File: config.mk
export PLATFORM = asap7
export DESIGN_NAME = rr_onehot_arbiter
export DESIGN_NICKNAME = d
export VERILOG_FILES = /design/src/rtl/rr_onehot_arbiter.sv
export SDC_FILE = /design/constraint.sdc
export NUM_CORES = 1
export LEC_CHECK = 0
export BUFFER_PORTS_ARGS = -buffer_cell BUFx2_ASAP7_75t_R
export CAP_MARGIN = 20
export CORE_ASPECT_RATIO = 1.1
export CORE_UTILIZATION = 55
export CORNER = TC
export DETAILED_ROUTE_END_ITERATION = 8
export GPL_ROUTABILITY_DRIVEN = 0
export PLACE_DENSITY = 0.88
export SLEW_MARGIN = 20
export SYNTH_ARGS = -nofsm -noshare
export SYNTH_HDL_FRONTEND = slang
export SYNTH_SLANG_ARGS = --single-unit
File: constraint.sdc
# times in ps, capacitances in fF
create_clock -name clk -period 360 [get_ports clk]
set_input_delay 36 -clock clk [delete_from_list [all_inputs] [get_ports clk]]
set_output_delay 36 -clock clk [all_outputs]
set_load 1 [all_outputs]
File: src/rtl/rr_onehot_arbiter.sv
// -----------------------------------------------------------------------------
// rr_onehot_arbiter
// Four-requester round-robin arbiter that shares one downstream resource.
// A granted owner keeps the resource until it signals done, drops its request,
// or has held it for MAX_HOLD consecutive cycles (forced release, flagged by a
// one-cycle timeout pulse). Every release is followed by at least one idle
// cycle. The grant is presented both one-hot and encoded.
//
// Parameters:
//   MAX_HOLD    - maximum consecutive grant cycles per owner (1..255), 0 = off
// Ports:
//   clk         - rising-edge clock
//   rst         - asynchronous active-high reset
//   req[3:0]    - request lines, req[i] high = client i wants the resource
//   done        - owner releases the grant (only looked at while granted)
//   grant[3:0]  - registered one-hot grant, zero when idle
//   grant_idx   - registered encoded owner, meaningful while grant_valid=1
//   grant_valid - registered, high while a grant is held
//   timeout     - registered one-cycle pulse on a forced release
// -----------------------------------------------------------------------------
module rr_onehot_arbiter #(
  parameter int MAX_HOLD = 8
) (
  input  logic       clk,
  input  logic       rst,
  input  logic [3:0] req,
  input  logic       done,
  output logic [3:0] grant,
  output logic [1:0] grant_idx,
  output logic       grant_valid,
  output logic       timeout
);

  typedef enum logic [0:0] {
    IDLE  = 1'b0,
    GRANT = 1'b1
  } state_t;

  localparam logic [7:0] HOLD_LIM = 8'(MAX_HOLD);

  state_t     state_q, state_d;
  logic [1:0] last_q, last_d;
  logic [7:0] hold_cnt_q, hold_cnt_d;
  logic [3:0] grant_q, grant_d;
  logic [1:0] grant_idx_q, grant_idx_d;
  logic       grant_valid_q, grant_valid_d;
  logic       timeout_q, timeout_d;

  logic [2:0] pick_s;        // {found, index}
  logic       hold_limit_s;
  logic       owner_req_s;
  logic       release_s;

  // Round-robin search starting just after the last owner; returns {found, idx}.
  function automatic logic [2:0] rr_pick(input logic [3:0] req_v,
                                         input logic [1:0] last_v);
    logic [1:0] c1, c2, c3, c4;
    c1 = last_v + 2'd1;
    c2 = last_v + 2'd2;
    c3 = last_v + 2'd3;
    c4 = last_v;
    if (req_v[c1]) begin
      return {1'b1, c1};
    end else if (req_v[c2]) begin
      return {1'b1, c2};
    end else if (req_v[c3]) begin
      return {1'b1, c3};
    end else if (req_v[c4]) begin
      return {1'b1, c4};
    end else begin
      return 3'b000;
    end
  endfunction

  assign pick_s       = rr_pick(req, last_q);
  assign hold_limit_s = (MAX_HOLD != 0) && (hold_cnt_q == HOLD_LIM);
  assign owner_req_s  = req[grant_idx_q];
  assign release_s    = done | ~owner_req_s | hold_limit_s;

  // State and output registers with asynchronous reset.
  always_ff @(posedge clk or posedge rst) begin
    if (rst) begin
      state_q       <= IDLE;
      last_q        <= 2'd3;
      hold_cnt_q    <= 8'd0;
      grant_q       <= 4'b0000;
      grant_idx_q   <= 2'd0;
      grant_valid_q <= 1'b0;
      timeout_q     <= 1'b0;
    end else begin
      state_q       <= state_d;
      last_q        <= last_d;
      hold_cnt_q    <= hold_cnt_d;
      grant_q       <= grant_d;
      grant_idx_q   <= grant_idx_d;
      grant_valid_q <= grant_valid_d;
      timeout_q     <= timeout_d;
    end
  end

  // Next-state logic.
  always_comb begin
    state_d = state_q;
    case (state_q)
      IDLE: begin
        if (pick_s[2]) begin
          state_d = GRANT;
        end else begin
          state_d = IDLE;
        end
      end
      GRANT: begin
        if (release_s) begin
          state_d = IDLE;
        end else begin
          state_d = GRANT;
        end
      end
      default: state_d = IDLE;
    endcase
  end

  // Next values of the registered outputs, history and hold counter.
  always_comb begin
    last_d        = last_q;
    hold_cnt_d    = hold_cnt_q;
    grant_d       = grant_q;
    grant_idx_d   = grant_idx_q;
    grant_valid_d = grant_valid_q;
    timeout_d     = 1'b0;
    case (state_q)
      IDLE: begin
        if (pick_s[2]) begin
          grant_d       = 4'b0001 << pick_s[1:0];
          grant_idx_d   = pick_s[1:0];
          grant_valid_d = 1'b1;
          hold_cnt_d    = 8'd1;
        end else begin
          grant_d       = 4'b0000;
          grant_valid_d = 1'b0;
          hold_cnt_d    = 8'd0;
        end
      end
      GRANT: begin
        if (release_s) begin
          grant_d       = 4'b0000;
          grant_valid_d = 1'b0;
          last_d        = grant_idx_q;
          hold_cnt_d    = 8'd0;
          // Only a release caused purely by the hold limit counts as forced.
          timeout_d     = hold_limit_s & ~done & owner_req_s;
        end else begin
          if (hold_cnt_q != 8'hFF) begin
            hold_cnt_d = hold_cnt_q + 8'd1;
          end else begin
            hold_cnt_d = hold_cnt_q;
          end
        end
      end
      default: begin
        grant_d       = 4'b0000;
        grant_valid_d = 1'b0;
        hold_cnt_d    = 8'd0;
      end
    endcase
  end

  assign grant       = grant_q;
  assign grant_idx   = grant_idx_q;
  assign grant_valid = grant_valid_q;
  assign timeout     = timeout_q;

endmodule

# [After elaboration in Yosys (flattened, before gate mapping)]
# Cells that the tools add are included.
# Widths: inputs -> output; s select.
[totals] wordCells=58 output_inout_bits=8 in_bits=7 regBits=19
[op_classes] mux=28 shifts=1 add_sub_neg=4 n_bitwise=7 eq_ne=4 reduce_logical=2 n_lt_le_gt_ge=5
[op_table] operator="$mux 8" n=2
[op_table] operator="$pmux 8 s2" n=1
[op_table] operator="$lt 2x3->1 const B" n=5
[op_table] operator="$mux 3" n=4
[op_table] operator="$mux 1" n=11
[op_table] operator="$bmux 1 s2" n=5
[op_table] operator="$add 8x1->8 const B" n=1
[op_table] operator="$eq 8x4->1 const B" n=1
[op_table] operator="$mux 4" n=2
[op_table] operator="$ne 8x8->1 const B" n=1
[op_table] operator="$pmux 4 s2" n=1
[op_table] operator="$add 2x2->2 const B" n=2
[op_table] operator="$pmux 1 s2" n=2
[op_table] operator="$reduce_and 2->1" n=2
[op_table] operator="$shl 1x2->4 const A" n=1
[op_table] operator="$ne 3x1->1 const B" n=1
[op_table] operator="$not 1->1" n=3
[op_table] operator="$add 2x1->2 const B" n=1
[op_table] operator="$and 1x1->1" n=2
[op_table] operator="$ne 2x1->1 const B" n=1
[op_table] operator="$or 1x1->1" n=2

# [Logic depth before layout (Yosys ltp)]
# Gate-level depths: netlist of run 1.
[depth] depth_word=9 ltp_mapped=5 ltp_nobuf=5

# [Least setup slack after synthesis of run 1]
# OpenSTA, ideal clock, no wires.
[synth_path] path_type="reg-to-reg" start="register hold_cnt_q[0]" end="register hold_cnt_q[5]" arrival_ps=245.3 path_buffers=0 required_time_ps=339.8 path_slack_ps=94.5 synth_period_minus_slack_ps=265.5 path_stages_with_launch=6 setup_time_ps=20.2 path_cell_list="DFFASRHQNx1 -> OR5x1 -> OR3x2 -> NOR2x2 -> OR3x1 -> AND3x2"
[synth_between] elab_chain_cells=4 word_cells_on_any_way=8 cone_classes="add/sub: 1; eq/ne: 3; mux: 3; bitwise: 1"
[synth_rtl] element="start: declaration" line_no="43" source="logic [7:0] hold_cnt_q, hold_cnt_d;"
[synth_rtl] element="start signal: assignment" line_no="93" source="hold_cnt_q <= hold_cnt_d;"
[synth_rtl] element="$add 8x1->8 or $eq 8x4->1 (tied branches)" line_no="154, 76"
[synth_rtl] element="$mux 8 or $or 1x1->1 (tied branches)" line_no="153, 78"
[synth_rtl] element="$mux 8" line_no="145" source="if (release_s) begin"
[synth_rtl] element="$pmux 8 s2" line_no="131" source="case (state_q)"
# Several ways; a longest one is shown, not always the timed one. The select of a mux whose other input is x is not followed.
# A chain may end at the register's enable or synchronous reset.

# [Worst setup path in the final report of run 1]
# Same ends and word-level chain as after synthesis.

==> impl_metrics.json, run 1 <==
{
  "outcome": "completed",
  "num_antenna_cells": 0,
  "grt_pass1_vias": 1040,
  "seq_area_frac_synth_pct": 47.7,
  "syn_inst": 104,
  "crit_chain": "OR5x1 > OR3x2 > NOR2x2 > OR3x1 > AND3x2",
  "path_buf_inv": 0,
  "vias": 1041,
  "arrival_ps": 316,
  "reg2reg_slack_ps": 72,
  "synth_top_area_cell": "DFFASRHQNx1",
  "numPlacedInstances": 176,
  "nFillCells": 128,
  "rsz0062_at_grt": "no",
  "timing.fmax_ghz": 3.48,
  "insertion_delay_ps": 45,
  "required_ps": 389,
  "initial_utilization_pct": 56.3,
  "dieArea_sq_um": 52.4,
  "tns_ps": 0,
  "synth.distinct_cells": 30,
  "die_x_um": 7.00,
  "fin_crit_ps": 288,
  "fin_area_sq_um": 18.4,
  "yosys-top-cells-area": "DFFASRHQNx1 (48%), INVx1 (5.8%), AO21x1 (4.6%), OA211x2 (4.6%), NAND2x1 (4.1%)",
  "ys_warn_count": 1,
  "endpoint_kind": "flip-flop",
  "setup_viol": 0,
  "p_leak_nw": 11.1,
  "cts_tree": "built",
  "drive_gt1_share_pct": 30.7,
  "multi_input_area_sq_um": 6.98,
  "placementRows": 20,
  "worstPathMaxFanout": 6,
  "worst_slew_pin_slew_ps": 157,
  "rr_worst_depth": 5,
  "cts_buffers": 3,
  "grt_remaining_overflow": 0,
  "avgSynthCellArea_sq_um": 0.145,
  "area_growth_pct": 21.6,
  "postCtsSetupBuffers": 0,
  "dr.pass1.iters": 3,
  "cts_sinks": 19,
  "grt_max_degree": 20,
  "fin_crit_sh_pct": 79.9,
  "core_sq_um": 26.8,
  "drc": 0,
  "layout.cells.non_filler": 180,
  "nets": 148,
  "grt_pass1_wl_um": 444,
  "crit_slowest_cell": "DFFASRHQNx1",
  "m3_usage_pct": 14.1,
  "slew_violations": 0,
  "grt_util_all_layers_pct": 6.35,
  "ys_seq_elements": 19,
  "clock_skew_ps": 4.38,
  "seqCellArea_sq_um": 7.20,
  "cpLargestDelayFamily": "simple AND/OR/NAND/NOR gates",
  "synth_top_cell_area_share_pct": 47.7,
  "dp_hpwl_um": 203,
  "hp-class": "input pin to asynchronous set/reset pin",
  "critPathLaunch": "hold_cnt_q[0]",
  "maxSlewHeadroom_pct": 50.8,
  "placed_cell_area_sq_um": 18.1,
  "grt-busiest-layer": "M3",
  "htreeDepth": 1,
  "power.density_nw_per_um2": 12500,
  "post_cts_resized": 0,
  "wl_um": 250,
  "drtIter0Drc": 25,
  "cts-hold-fix-buffers": 0,
  "whs_ps": 22.8,
  "use_m2_pct": 13.1,
  "port-buffer-count": 14,
  "cts.clk_slew.worst_paths_ps": 32,
  "ant_nets": 0,
  "rr_startpoint": "hold_cnt_q[0]",
  "ioPinCount": 15,
  "cp-start-kind": "flip-flop",
  "worstSetupPathType": "flip-flop to flip-flop",
  "via_per_inst": 5.78,
  "max_stage_delay_ps": 84,
  "cap_violations": 0,
  "clock_path_buffers": 2,
  "reg2reg_to": "hold_cnt_q[5]",
  "m4_usage_pct": 2.14,
  "die_h_um": 7.50,
  "wl_per_cell_um": 1.39,
  "peakVddDrop_mv": 5.84,
  "cts_root_buf": "BUFx2",
  "finalHoldViolations": 0,
  "synthesis.area_sq_um": 15.1
}
layout by cell type, fill, tap and decap left out, types with 2 or more instances in the layout:
master,count
AOI21x1,3
AO21x1,8
AND2x2,3
NOR2x1,3
OAI21x1,2
DFFASRHQNx1,19
AO32x1,2
OAI22x1,2
BUFx2,18
OA21x2,4
OR3x1,5
OA211x2,6
INVx1,20
OR2x2,4
NAND2x1,7
TIEHIx1,19
how the worst max path moves through the flow:
stage,end,slack [ps],depth (start not counted)
floorplan,hold_cnt_q[5],94,5
global placement,hold_cnt_q[5],88,5
detailed placement,hold_cnt_q[5],81,5
CTS,hold_cnt_q[5],75,5
global route,hold_cnt_q[5],67,5
finish,hold_cnt_q[5],72,5
Yosys cell counts (all sizes together):
library cell / instances
AO21: 9
XOR2: 1
AND5: 1
OA21: 4
AO22: 1
NOR2: 4
DFFASRHQN: 19
AO32: 2
NAND2: 7
TIEHI: 1
OAI21: 2
AO221: 1
OR3: 6
OA211: 6
OR4: 2
AND4: 1
AND3: 2
OR2: 4
OAI22: 2
INV: 20
AOI22: 1
AOI21: 3
OR5: 1
NOR3: 1
AND2: 3
per-stage QoR:
stage          utilization, %  setup WS [ps]  power, W
3_3_place_gp             67.4           87.8  0.000199
4_1_cts                  68.5           75.3  0.000231
6_report                 68.5           72.4  0.000231
5_1_grt                  68.5           66.9  0.000241
3_5_place_dp             67.4           81.0  0.000202
2_1_floorplan               -           94.5  0.000179
metal layers:
| layer | share of wire (%) | up-vias | wire (um) |
|---|---|---|---|
| M2 | 33 | 561 | 83 |
| M7 | 0 | - | 0 |
| M1 | - | 410 | - |
| M4 | 8.8 | 10 | 22 |
| M3 | 55 | 60 | 137 |
| M5 | 2.4 | 0 | 6 |
| M6 | 0 | 0 | 0 |
final cells by class:
cell class / count / share of cell area, %
Timing Repair Buffer: 14 / 5.56
Clock buffer: 4 / 1.59
Tap cell: 40 / 6.35
Multi-Input combinational cell: 64 / 38.0
Sequential cell: 19 / 39.2
Inverter: 20 / 4.76
Tie cell: 19 / 4.52
power breakdown:
group	switching [W]	internal, W	total, W
clock network	0.0000182	0.0000114	0.0000295
registers	0.0000203	0.0000747	0.0000950
logic	0.0000544	0.0000516	0.000106
total	0.0000929	0.000138	0.000231
kinds of logic after synthesis:
group | after synthesis | synth area share [%]
simple gates | 32 | 22.4
compound gates | 31 | 22.8
buf+inv | 20 | 5.79
flops | 19 | 47.7
xor+xnor | 1 | 1.06
other cells | 1 | 0.290
sequential cells by signal, summed over array words and instances, names as in the netlist:
| register | flops |
|---|---|
| state_q | 1 |
| grant | 4 |
| timeout | 1 |
| grant_valid | 1 |
| grant_idx | 2 |
| hold_cnt_q | 8 |
| last_q | 2 |
No activity file was read; power rests on OpenSTA's default activity.
==> inputs of run 2 (changes only) <==
--- a/config.mk
+++ b/config.mk
@@ -8,11 +8,11 @@
 export BUFFER_PORTS_ARGS = -buffer_cell BUFx2_ASAP7_75t_R
 export CAP_MARGIN = 20
 export CORE_ASPECT_RATIO = 1.1
-export CORE_UTILIZATION = 55
+export CORE_UTILIZATION = 51
 export CORNER = TC
 export DETAILED_ROUTE_END_ITERATION = 8
 export GPL_ROUTABILITY_DRIVEN = 0
-export PLACE_DENSITY = 0.88
+export PLACE_DENSITY = 0.86
 export SLEW_MARGIN = 20
 export SYNTH_ARGS = -nofsm -noshare
 export SYNTH_HDL_FRONTEND = slang
==> constraint.sdc (replaced) <==
# times in ps, capacitances in fF
create_clock -name clk -period 230 [get_ports clk]
set_input_delay 23 -clock clk [delete_from_list [all_inputs] [get_ports clk]]
set_output_delay 23 -clock clk [all_outputs]
set_load 1 [all_outputs]
==> run 2 against run 1 <==
  * The run now ends with negative setup slack unresolved
  * Sequential share of layout area shrank 4.1 points
  * Clock-buffer cell count is the same
  * Die area grew 5.6%
  * Highest routed layer unchanged
  * Final cell count grew 13%
  * Clock skew grew 0.42 ps
  * Critical path type unchanged
  * Clock power grew 110%
  * Worst hold slack lost 15 ps
  * Global-route usage grew 0.23 points
  * Largest power group unchanged
==> impl_metrics.json, run 2 (same netlist as run 1, synthesis figures left out) <==
{
  "outcome": "finished with violations",
  "violations": "negative setup slack",
  "endpoint_kind": "flip-flop",
  "nets": 171,
  "maxSlewHeadroom_pct": 69.5,
  "multi_input_area_sq_um": 7.01,
  "seqCellArea_sq_um": 7.20,
  "final_common_cell": "BUFx3",
  "wl_um": 281,
  "htreeDepth": 1,
  "top_register": "hold_cnt_q",
  "peakVddDrop_mv": 12.3,
  "clock_path_buffers": 2,
  "required_ps": 260,
  "placed_cell_area_sq_um": 19.7,
  "hp-class": "input pin to asynchronous set/reset pin",
  "cpLargestDelayFamily": "simple AND/OR/NAND/NOR gates",
  "clock_skew_ps": 4.80,
  "wl_per_cell_um": 1.38,
  "finalHoldViolations": 0,
  "grt_util_all_layers_pct": 6.57,
  "rsz0062_at_grt": "yes",
  "grt_remaining_overflow": 0,
  "insertion_delay_ps": 46,
  "ioPinCount": 15,
  "die_h_um": 7.71,
  "dieArea_sq_um": 55.4,
  "finalPower_w": 0.000410,
  "cts_sinks": 19,
  "cap_violations": 0,
  "grt_max_degree": 12,
  "p_leak_nw": 15.2,
  "initial_utilization_pct": 54.5,
  "rr_startpoint": "hold_cnt_q[0]",
  "fin_crit_ps": 242,
  "core_sq_um": 27.7,
  "worstSetupPathType": "flip-flop to flip-flop",
  "timing.fmax_ghz": 4.14,
  "max_stage_delay_ps": 66,
  "worstPathMaxFanout": 6,
  "vias": 1164,
  "cts_root_buf": "BUFx2",
  "via_per_inst": 5.73,
  "area_growth_pct": 36.0,
  "cts_tree": "built",
  "setup_viol": 9,
  "grt-busiest-layer": "M3",
  "crit_chain": "OR5x1 > OR3x2 > NOR2x2 > OR3x1 > AND3x2",
  "nFillCells": 136,
  "worst_slew_pin_slew_ps": 97.5,
  "grt_pass1_wl_um": 466,
  "ant_nets": 0,
  "path_buf_inv": 0,
  "port-buffer-count": 14,
  "power.density_nw_per_um2": 20000,
  "drive_gt1_share_pct": 42.3,
  "largest_reg_flops": 8,
  "setup_slack_ps": -11.6,
  "cp-start-kind": "flip-flop",
  "crit_slowest_cell": "DFFASRHQNx1",
  "num_antenna_cells": 0,
  "cts_buffers": 3,
  "drc": 0,
  "m3_usage_pct": 15.1,
  "fin_crit_sh_pct": 105,
  "cts.clk_slew.worst_paths_ps": 34,
  "die_x_um": 7.19,
  "dp_hpwl_um": 226,
  "reg2reg_slack_ps": -12,
  "rr_worst_depth": 5,
  "mostFrequentLayoutCells": "BUFx3 (22), INVx1 (19), DFFASRHQNx1 (19), TIEHIx1 (19), BUFx2 (18)",
  "use_m2_pct": 13.3,
  "fin_area_sq_um": 20.5,
  "placementRows": 20,
  "reg2reg_to": "hold_cnt_q[5]",
  "grt_pass1_vias": 1109,
  "slew_violations": 0,
  "pre_cts_ws_ps": -9.32,
  "m4_usage_pct": 1.45,
  "drtIter0Drc": 7,
  "dr.pass1.iters": 4,
  "arrival_ps": 271
}
[run 2: timing repair]
item / 4_1_cts / 5_1_grt
setup buffers: 2 / 2
endpoints found under the setup margin: 9 / 15
endpoints found under the hold margin: 8 / 0
resized for setup: 1 / 2
hold buffers: 1 / 0
pin swaps: 14 / 9
[run 2: power breakdown]
group	internal (W)	leakage [nW]	switching (W)
sequential	0.000117	3.00	0.0000256
clock	0.0000317	0.512	0.0000302
combinational	0.000108	11.7	0.0000982
[run 2: metal layers]
metal | routed length, um | up-vias | share of wire [%]
M5 | 6 | 0 | 2.1
M6 | 0 | 0 | 0
M4 | 24 | 10 | 8.5
M2 | 97 | 619 | 35
M1 | - | 456 | -
M7 | 0 | - | 0
M3 | 152 | 79 | 54
[run 2: final cells by class]
class | count | area share [%]
inverters | 20 | 4.33
multi-input cells | 64 | 34.1
clock buffers | 4 | 2.06
well taps | 40 | 5.68
repair buffers | 37 | 14.7
tie cells | 19 | 4.05
flip-flops and latches | 19 | 35.1
[run 2: worst reg2reg max path, stage delays in order (launching register included)]
cell	delay (ps)
DFFASRHQNx1	66
OR5x1	53
OR3x2	42
NOR2x2	19
OR3x1	19
AND3x2	26
[run 2: worst max-delay path by stage]
stage / slack [ps] / depth (start not counted) / to / start
finish: -12 / 5 / hold_cnt_q[5] / hold_cnt_q[0]
global route: -16 / 5 / hold_cnt_q[5] / hold_cnt_q[0]
global placement: -2 / 5 / hold_cnt_q[5] / hold_cnt_q[4]
floorplan: -34 / 5 / hold_cnt_q[5] / hold_cnt_q[1]
CTS: -12 / 5 / hold_cnt_q[5] / hold_cnt_q[0]
detailed placement: -9 / 5 / hold_cnt_q[5] / hold_cnt_q[4]
[run 2: stage by stage]
stage	util, %	TNS (ps)	hold slack (ps)	cells
final	74.2	-49.9	8.26	203
after global routing	74.2	-117	9.43	203
after CTS	73.4	-59.9	7.68	201
after detailed placement	70.9	-19.5	47.8	194
after global placement	70.9	-1.89	46.5	194
after floorplan	-	-132	41.0	122
